$ cat config.mk
export PLATFORM = ihp-sg13g2
export DESIGN_NAME = serial_addsub_flat
export DESIGN_NICKNAME = d
export VERILOG_FILES = /design/src/rtl/serial_addsub_pkg.sv /design/src/rtl/serial_addsub_if.sv /design/src/rtl/serial_bit_cell.sv /design/src/rtl/serial_addsub.sv /design/src/flat_wrapper.sv
export SDC_FILE = /design/constraint.sdc
export NUM_CORES = 1
export LEC_CHECK = 0
export BUFFER_PORTS_ARGS = -buffer_cell sg13g2_buf_1
export CORE_ASPECT_RATIO = 0.75
export CORE_MARGIN = 20
export CORE_UTILIZATION = 47
export CTS_CLUSTER_SIZE = 7
export DETAILED_ROUTE_END_ITERATION = 8
export PLACE_DENSITY_LB_ADDON = 0.1
export REMOVE_ABC_BUFFERS = 1
export SLEW_MARGIN = 0
export SYNTH_ARGS = -nofsm -noshare
export SYNTH_HDL_FRONTEND = slang
export SYNTH_SLANG_ARGS = --single-unit
export TNS_END_PERCENT = 50
$ cat constraint.sdc
create_clock -name clk_i -period 1.43 [get_ports clk_i]
set_clock_uncertainty 0.05 [all_clocks]
set_input_delay 0 -clock clk_i [delete_from_list [all_inputs] [get_ports clk_i]]
set_output_delay 0 -clock clk_i [all_outputs]
set_load 0.03 [all_outputs]
$ cat src/rtl/serial_addsub_pkg.sv
// Shared definitions for the bit-serial adder/subtractor: FSM states and
// the legal operand width range.
package serial_addsub_pkg;

  typedef enum logic [1:0] {
    ST_IDLE  = 2'd0,
    ST_SHIFT = 2'd1,
    ST_DONE  = 2'd2
  } state_e;

  localparam int unsigned WIDTH_MIN = 2;
  localparam int unsigned WIDTH_MAX = 32;

  function automatic bit width_ok(int unsigned w);
    return (w >= WIDTH_MIN) && (w <= WIDTH_MAX);
  endfunction

endpackage

$ cat src/rtl/serial_addsub_if.sv
// Request/result bundle of serial_addsub; slave is the arithmetic unit,
// master is the requester.
interface serial_addsub_if #(
  parameter int unsigned WIDTH = 8
);
  logic             start_i;
  logic             sub_i;
  logic [WIDTH-1:0] a_i;
  logic [WIDTH-1:0] b_i;
  logic             busy_o;
  logic             done_o;
  logic [WIDTH-1:0] sum_o;
  logic             carry_o;
  logic             overflow_o;
  logic             ser_sum_o;
  logic             ser_valid_o;

  modport slave (
    input  start_i, sub_i, a_i, b_i,
    output busy_o, done_o, sum_o, carry_o, overflow_o, ser_sum_o, ser_valid_o
  );

  modport master (
    output start_i, sub_i, a_i, b_i,
    input  busy_o, done_o, sum_o, carry_o, overflow_o, ser_sum_o, ser_valid_o
  );
endinterface

$ cat src/rtl/serial_bit_cell.sv
// One full-adder cell with a registered carry; the carry is preloaded with
// the subtract flag so that a - b becomes a + ~b + 1.
module serial_bit_cell (
  input  logic clk_i,
  input  logic rst_i,
  input  logic load_i,
  input  logic load_val_i,
  input  logic en_i,
  input  logic a_i,
  input  logic b_i,
  output logic s_o,
  output logic cout_o,
  output logic cin_o
);
  logic carry_q;

  assign cin_o  = carry_q;
  assign s_o    = a_i ^ b_i ^ carry_q;
  assign cout_o = (a_i & b_i) | (a_i & carry_q) | (b_i & carry_q);

  always_ff @(posedge clk_i) begin
    if (rst_i) begin
      carry_q <= 1'b0;
    end else if (load_i) begin
      carry_q <= load_val_i;
    end else if (en_i) begin
      carry_q <= cout_o;
    end
  end
endmodule

$ cat src/rtl/serial_addsub.sv
// Bit-serial adder/subtractor: loads two operands, processes one bit per
// clock LSB first, then presents the parallel result with carry/overflow.
module serial_addsub
  import serial_addsub_pkg::*;
#(
  parameter int unsigned WIDTH = 8
) (
  input  logic           clk_i,
  input  logic           rst_i,
  serial_addsub_if.slave bus
);
  localparam int unsigned   CW   = $clog2(WIDTH);
  localparam logic [CW-1:0] LAST = CW'(WIDTH - 1);

  if (!width_ok(WIDTH)) begin : g_width_bad
    $error("serial_addsub: WIDTH must be within 2..32");
  end

  state_e           state_q, state_d;
  logic [WIDTH-1:0] rega_q, rega_d;
  logic [WIDTH-1:0] regb_q, regb_d;
  logic [WIDTH-1:0] acc_q, acc_d;
  logic [CW-1:0]    cnt_q, cnt_d;
  logic [WIDTH-1:0] sum_q, sum_d;
  logic             carry_q, carry_d;
  logic             ovf_q, ovf_d;

  logic cell_load, cell_en, cell_s, cell_cout, cell_cin;

  serial_bit_cell u_cell (
    .clk_i      (clk_i),
    .rst_i      (rst_i),
    .load_i     (cell_load),
    .load_val_i (bus.sub_i),
    .en_i       (cell_en),
    .a_i        (rega_q[0]),
    .b_i        (regb_q[0]),
    .s_o        (cell_s),
    .cout_o     (cell_cout),
    .cin_o      (cell_cin)
  );

  always_comb begin
    state_d   = state_q;
    rega_d    = rega_q;
    regb_d    = regb_q;
    acc_d     = acc_q;
    cnt_d     = cnt_q;
    sum_d     = sum_q;
    carry_d   = carry_q;
    ovf_d     = ovf_q;
    cell_load = 1'b0;
    cell_en   = 1'b0;
    case (state_q)
      ST_IDLE: begin
        if (bus.start_i) begin
          cell_load = 1'b1;
          rega_d    = bus.a_i;
          regb_d    = bus.sub_i ? ~bus.b_i : bus.b_i;
          cnt_d     = '0;
          state_d   = ST_SHIFT;
        end
      end
      ST_SHIFT: begin
        cell_en = 1'b1;
        rega_d  = rega_q >> 1;
        regb_d  = regb_q >> 1;
        acc_d   = {cell_s, acc_q[WIDTH-1:1]};
        cnt_d   = cnt_q + CW'(1);
        // Results are committed on the last bit so they appear exactly in DONE
        // and stay untouched while a later operation is shifting.
        if (cnt_q == LAST) begin
          sum_d   = {cell_s, acc_q[WIDTH-1:1]};
          carry_d = cell_cout;
          ovf_d   = cell_cin ^ cell_cout;
          state_d = ST_DONE;
        end
      end
      ST_DONE: state_d = ST_IDLE;
      default: state_d = ST_IDLE;
    endcase
  end

  always_ff @(posedge clk_i) begin
    if (rst_i) begin
      state_q <= ST_IDLE;
      rega_q  <= '0;
      regb_q  <= '0;
      acc_q   <= '0;
      cnt_q   <= '0;
      sum_q   <= '0;
      carry_q <= 1'b0;
      ovf_q   <= 1'b0;
    end else begin
      state_q <= state_d;
      rega_q  <= rega_d;
      regb_q  <= regb_d;
      acc_q   <= acc_d;
      cnt_q   <= cnt_d;
      sum_q   <= sum_d;
      carry_q <= carry_d;
      ovf_q   <= ovf_d;
    end
  end

  assign bus.busy_o      = (state_q == ST_SHIFT);
  assign bus.ser_valid_o = (state_q == ST_SHIFT);
  assign bus.ser_sum_o   = (state_q == ST_SHIFT) & cell_s;
  assign bus.done_o      = (state_q == ST_DONE);
  assign bus.sum_o       = sum_q;
  assign bus.carry_o     = carry_q;
  assign bus.overflow_o  = ovf_q;
endmodule

$ cat src/flat_wrapper.sv
// flat-port wrapper written by rule: the top's interface ports become plain ports
module serial_addsub_flat import serial_addsub_pkg::*;
#(
  parameter int unsigned WIDTH = 8
)
  (clk_i, rst_i, bus_start_i, bus_sub_i, bus_a_i, bus_b_i, bus_busy_o, bus_done_o, bus_sum_o, bus_carry_o, bus_overflow_o, bus_ser_sum_o, bus_ser_valid_o);
  serial_addsub_if #(.WIDTH(WIDTH)) bus_i ();
  input  logic clk_i;
  input  logic rst_i;
  input wire logic [$bits(bus_i.start_i)-1:0] bus_start_i;
  input wire logic [$bits(bus_i.sub_i)-1:0] bus_sub_i;
  input wire logic [$bits(bus_i.a_i)-1:0] bus_a_i;
  input wire logic [$bits(bus_i.b_i)-1:0] bus_b_i;
  output wire logic [$bits(bus_i.busy_o)-1:0] bus_busy_o;
  output wire logic [$bits(bus_i.done_o)-1:0] bus_done_o;
  output wire logic [$bits(bus_i.sum_o)-1:0] bus_sum_o;
  output wire logic [$bits(bus_i.carry_o)-1:0] bus_carry_o;
  output wire logic [$bits(bus_i.overflow_o)-1:0] bus_overflow_o;
  output wire logic [$bits(bus_i.ser_sum_o)-1:0] bus_ser_sum_o;
  output wire logic [$bits(bus_i.ser_valid_o)-1:0] bus_ser_valid_o;
  assign bus_i.start_i = bus_start_i;
  assign bus_i.sub_i = bus_sub_i;
  assign bus_i.a_i = bus_a_i;
  assign bus_i.b_i = bus_b_i;
  assign bus_busy_o = bus_i.busy_o;
  assign bus_done_o = bus_i.done_o;
  assign bus_sum_o = bus_i.sum_o;
  assign bus_carry_o = bus_i.carry_o;
  assign bus_overflow_o = bus_i.overflow_o;
  assign bus_ser_sum_o = bus_i.ser_sum_o;
  assign bus_ser_valid_o = bus_i.ser_valid_o;
  serial_addsub #(.WIDTH(WIDTH)) u_core (.clk_i(clk_i), .rst_i(rst_i), .bus(bus_i));
endmodule
# After elaboration in Yosys (flattened, before gate mapping)
# Index checks and enable logic that the tools add are counted.
[classes]
n_addsub = 1
mul = 0
div = 0
order_cmp = 0
n_eq_ne = 5
shifts = 0
n_mux = 15
n_bitwise = 10
n_reduce_logical = 6
[ops]
columns = ["cell", "count"]
rows = [
  ["$pmux 8 s2", 2],
  ["$mux 8", 3],
  ["$not 8->8", 1],
  ["$pmux 3 s2", 1],
  ["$reduce_and 2->1", 3],
  ["$mux 1", 5],
  ["$and 1x1->1", 4],
  ["$mux 2", 2],
  ["$pmux 2 s2", 1],
  ["$reduce_bool 2->1", 2],
  ["$add 3x1->3 const B", 1],
  ["$eq 3x3->1 const B", 1],
  ["$mux 3", 1],
  ["$xor 1x1->1", 3],
  ["$eq 2x1->1 const B", 1],
  ["$eq 2x2->1 const B", 1],
  ["$logic_not 2->1", 1],
  ["$ne 2x1->1 const B", 1],
  ["$ne 2x2->1 const B", 1],
  ["$or 1x1->1", 2],
]
[totals]
regBits = 40
latchBits = 0
ram_bits = 0
mem_bits_ro = 0
input_bits = 20
out_inout_bits = 14
word_cells = 46
memories = 0

# Logic depth before layout (Yosys ltp)
[logic_depth]
depth_word = 5
mapped_depth = 6
mapped_depth_nobuf = 4

# Cells and area by module
# Synthesis repeated with hierarchy kept, for this count alone.
[unflattened]
cells_unflattened = 214
area_unflattened_um2 = 3487.2
[by_module_without_submodules]
columns = ["mod", "n_inst", "cells_per_inst", "area_each_um2", "seq_area_each_um2"]
rows = [
  ["serial_addsub", 1, 202, 3325.7, 1861.6],
  ["serial_bit_cell", 1, 12, 161.5, 49.0],
]

# Least setup slack after synthesis
# OpenSTA, ideal clock, no wires.
[synth_timing]
path_type = "register to register"
start = "register u_core.state_q[1]"
end = "register u_core.acc_q[7]"
setup_time_ns = 0.126
t_arrival_ns = 0.753
required_time_ns = 1.254
slack_ns = 0.501
stages_incl_launch_ff = 7
n_path_buf = 2
synth_period_minus_slack_ns = 0.929
cell_sequence = "dfrbpq_1 > nand2b_2 > buf_8 > inv_1 > buf_2 > nand2_1 > a21oi_1"
[synth_between]
elab_chain_len = 1
[synth_rtl]
columns = ["element", "line_no", "text"]
rows = [
  ["start: declaration", "serial_addsub.sv:19", "state_e state_q, state_d;"],
  ["start signal: assignment", "serial_addsub.sv:95", "state_q <= state_d;"],
  ["$eq 2x1->1", "-", ""],
  ["net bus_busy_o", "flat_wrapper.sv:14", "output wire logic [$bits(bus_i.busy_o)-1:0] bus_busy_o;"],
  ["end signal: assignment", "serial_addsub.sv:89", "acc_q <= '0;"],
  ["end signal: assignment", "serial_addsub.sv:98", "acc_q <= acc_d;"],
  ["end: declaration", "serial_addsub.sv:22", "logic [WIDTH-1:0] acc_q, acc_d;"],
]
# The timed path passes the listed nets, and every way through them passes these cells.
# A chain may end at the register's enable or synchronous reset.

# Final worst setup path
[layout_timing]
start = "register u_core.state_q[1]"
end = "output bus_ser_sum_o"
[layout_between]
elab_chain_len = 2
[layout_rtl]
columns = ["element", "line_no", "text"]
rows = [
  ["$eq 2x1->1", "serial_addsub.sv:108", "assign bus.ser_sum_o = (state_q == ST_SHIFT) & cell_s;"],
  ["$and 1x1->1", "serial_addsub.sv:108", ""],
  ["end: declaration", "flat_wrapper.sv:19", "output wire logic [$bits(bus_i.ser_sum_o)-1:0] bus_ser_sum_o;"],
]
# Every way passes these cells.

==> impl_metrics.env <==
export IMPL_run_status="complete, no violations"
export IMPL_maximum_number_of_pins_on_one_net_before_global_route_repair=9
export IMPL_gp_congestion=0.4847
export IMPL_rsz0062_at_grt="false"
export IMPL_num_cts_buffers=9
export IMPL_cts_repair_timing_setup_buffer_count=0
export IMPL_whs_ns=0.01109
export IMPL_power_leakage_nw=195.7
export IMPL_slew_margin_rel_pct=86.49
export IMPL_clock_tree_htree_level_count=3
export IMPL_groute_layer_metal4_usage_pct=0.03077
export IMPL_design_core_area_mm2=0.007136
export IMPL_route_vias_total=1549
export IMPL_critical_path_launch_point="u_core.state_q[1]$_SDFFE_PP0P_"
export IMPL_final_report_max_slew_violation_count=0
export IMPL_timing_rr_start="u_core.state_q[1]$_SDFFE_PP0P_"
export IMPL_final_util_pct=60.16
export IMPL_yosysMostFrequentCell="sg13g2_dfrbpq_1"
export IMPL_ys_ff_latch=39
export IMPL_chipWidth_um=139.7
export IMPL_layout_stage_area_growth_over_the_synthesis_result_pct=22.40
export IMPL_gr_usage_all_layers_pct=5.523
export IMPL_cts_tree="built"
export IMPL_endpoint_kind="primary output"
export IMPL_yosysUniqueCellTypes=25
export IMPL_port_buffers=33
export IMPL_synth_common_cells="39 x sg13g2_dfrbpq_1, 33 x sg13g2_nand2_1, 30 x sg13g2_nor2_1"
export IMPL_min_from="bus_b_i[5]"
export IMPL_syn_inst=204
export IMPL_clock_tree_buffer_depth=2
export IMPL_synthFlopType="sg13g2_dfrbpq_1"
export IMPL_finalSetupViolCount=0
export IMPL_chipHeight_um=114.8
export IMPL_drt_initial_drc_count=64
export IMPL_holdCritPathClass="in -> reg"
export IMPL_maxCapViolations=0
export IMPL_hold_viol=0
export IMPL_postSynthAreaPerCell_um2=17.19
export IMPL_antenna_cells=0
export IMPL_yosysTopAreaCell="sg13g2_dfrbpq_1"
export IMPL_seq_area_frac_synth_pct=54.48
export IMPL_path_max_fanout=8
export IMPL_yosysTopAreaCellShare_pct=54.48
export IMPL_floorplan_initialDensity_pct=49.15
export IMPL_clkLatencyLatePin_ns=0.22
export IMPL_min_period_ns=1.177
export IMPL_start_kind="flop"
export IMPL_ctsRootBufferMaster="sg13g2_buf_4"
export IMPL_drt_wirelength_per_cell_um=20.13
export IMPL_floorplan_rows=19
export IMPL_antenna_violations_before_repair=0
export IMPL_cts_clock_pin_slew_for_the_worst_setup_and_hold_paths_ns=0.04
export IMPL_crit_required_ns=1.38
export IMPL_drive_above_1_share_pct=4.027
export IMPL_timing_setup_tns_ns=0
export IMPL_holdPathStages=4
export IMPL_ys_warn_count=1
export IMPL_drv_fanout=0
export IMPL_layout_nets=319
export IMPL_vdd_drop_max_v=0.005221
export IMPL_netlist_area_mm2=0.003507
export IMPL_pin_count=34
export IMPL_vias_per_cell=5.198
export IMPL_grt_first_pass_wirelength_um=9705
export IMPL_actual_slew_at_the_worst_max_slew_pin_ns=0.3388
export IMPL_clock_sink_count=39
export IMPL_grt_pass1_vias=1648
export IMPL_drt_wl_total_um=6000
export IMPL_die_area_mm2=0.01604
export IMPL_grt_busiest_layer="Metal2"
export IMPL_synth_top_cells_by_area="sg13g2_dfrbpq_1 54%, sg13g2_nand2_1 6.8%, sg13g2_nor2_1 6.2%, sg13g2_a21oi_1 5.2%, sg13g2_mux2_1 3.6%"
export IMPL_grt_overflow_total=0
export IMPL_r2r_setup_slack_ns=0.31
export IMPL_detail_route_drc_violations=0
export IMPL_crit_reg2reg_capture="u_core.cnt_q[1]$_SDFFE_PP0P_"
export IMPL_nFillCells=383
export IMPL_reg2regPathDepth=5
export IMPL_timing_worst_setup_path_type="reg -> out"
export IMPL_pwr_density_cell_mw_per_mm2=515.3
export IMPL_holdPathEnd="u_core.regb_q[5]$_SDFFE_PP0P_"
export IMPL_achievable_frequency_ghz=0.8498
export IMPL_final_antenna_net_count=0
export IMPL_nWellTaps=0
export IMPL_global_route_usage_metal3_pct=8.388
export IMPL_drt_pre_antenna_iters=4
export IMPL_gr_usage_metal2_pct=14.65
export IMPL_detailedPlacementHpwl_um=4488
export IMPL_final_period_utilization_pct=82.29
export IMPL_crit_arrival_ns=1.13
## worst max-delay path, stage by stage (launching register included)
cell             delay, ns
sg13g2_dfrbpq_1       0.21
sg13g2_nand2b_2       0.21
sg13g2_inv_1          0.18
sg13g2_nand2_1        0.11
sg13g2_inv_1          0.04
sg13g2_buf_1          0.15
## through the flow
stage	cell area, µm²	setup slack, ns	instances	total power, mW
floorplan	3622	0.1084	228	1.678
global placement	3977	0.3915	277	1.744
detailed placement	3977	0.3475	277	1.745
CTS	4293	0.2272	298	2.229
global route	4293	0.1273	298	2.293
finish	4293	0.2532	298	2.212
## what timing repair did
item,CTS,global route
hold endpoints to repair,12,0
resized for setup,0,0
hold buffers,11,0
## layout by cell type (no fill, tap or decap), types with 4 or more instances in the layout
cell type,instances
sg13g2_inv_1,4
sg13g2_nand2_1,33
sg13g2_nor2_1,30
sg13g2_nor3_1,9
sg13g2_dlygate4sd3_1,11
sg13g2_a22oi_1,10
sg13g2_buf_4,9
sg13g2_nand3b_1,8
sg13g2_dfrbpq_1,39
sg13g2_xor2_1,8
sg13g2_tiehi,39
sg13g2_a21oi_1,20
sg13g2_o21ai_1,8
sg13g2_mux2_1,7
sg13g2_buf_1,49
## worst max path at each step
stage                                         to  slack [ns]  depth (start not counted)
finish                             bus_ser_sum_o        0.25                          5
global route                       bus_ser_sum_o        0.13                          5
CTS                                bus_ser_sum_o        0.23                          5
detailed placement  u_core.cnt_q[1]$_SDFFE_PP0P_        0.35                          5
global placement    u_core.cnt_q[1]$_SDFFE_PP0P_        0.39                          5
floorplan           u_core.cnt_q[1]$_SDFFE_PP0P_        0.11                          4
## layout make-up
class	instances	area [µm²]	area share, %
Clock inverter	1	5.443	0.1268
Multi-Input combinational cell	147	1412	32.88
Clock buffer	9	130.6	3.043
Tie cell	39	283.0	6.593
Inverter	3	16.33	0.3804
Sequential cell	39	1911	44.51
Timing Repair Buffer	60	535.2	12.47
## sequential cells by signal, indices dropped and copies added, names as in the netlist
signal and cells:
u_core.bus.sum_o 8, u_core.rega_q 8, u_core.regb_q 8, u_core.acc_q 7
u_core.cnt_q 3, u_core.state_q 2, u_core.bus.carry_o 1, u_core.bus.overflow_o 1
u_core.u_cell.cin_o 1
## kinds of logic after synthesis
family,Yosys count,share of synthesized area (%)
multiplexers,7,3.622
XOR/XNOR,11,4.553
AND/OR/NAND/NOR,90,21.32
other,1,0.2070
buffers and inverters,17,5.070
flip-flops,39,54.48
AO/OA/AOI/OAI,39,10.75
## per-layer routing
layer	wire [µm]	share of wire (%)
Metal5	0	0
Metal2	3301	55
Metal3	2617	44
Metal4	80	1.3
## power breakdown
group / internal (mW) / switching (mW)
sequential: 1.53 / 0.0213
clock: 0.232 / 0.232
combinational: 0.0867 / 0.110
Power figures use the tool's default switching activity.
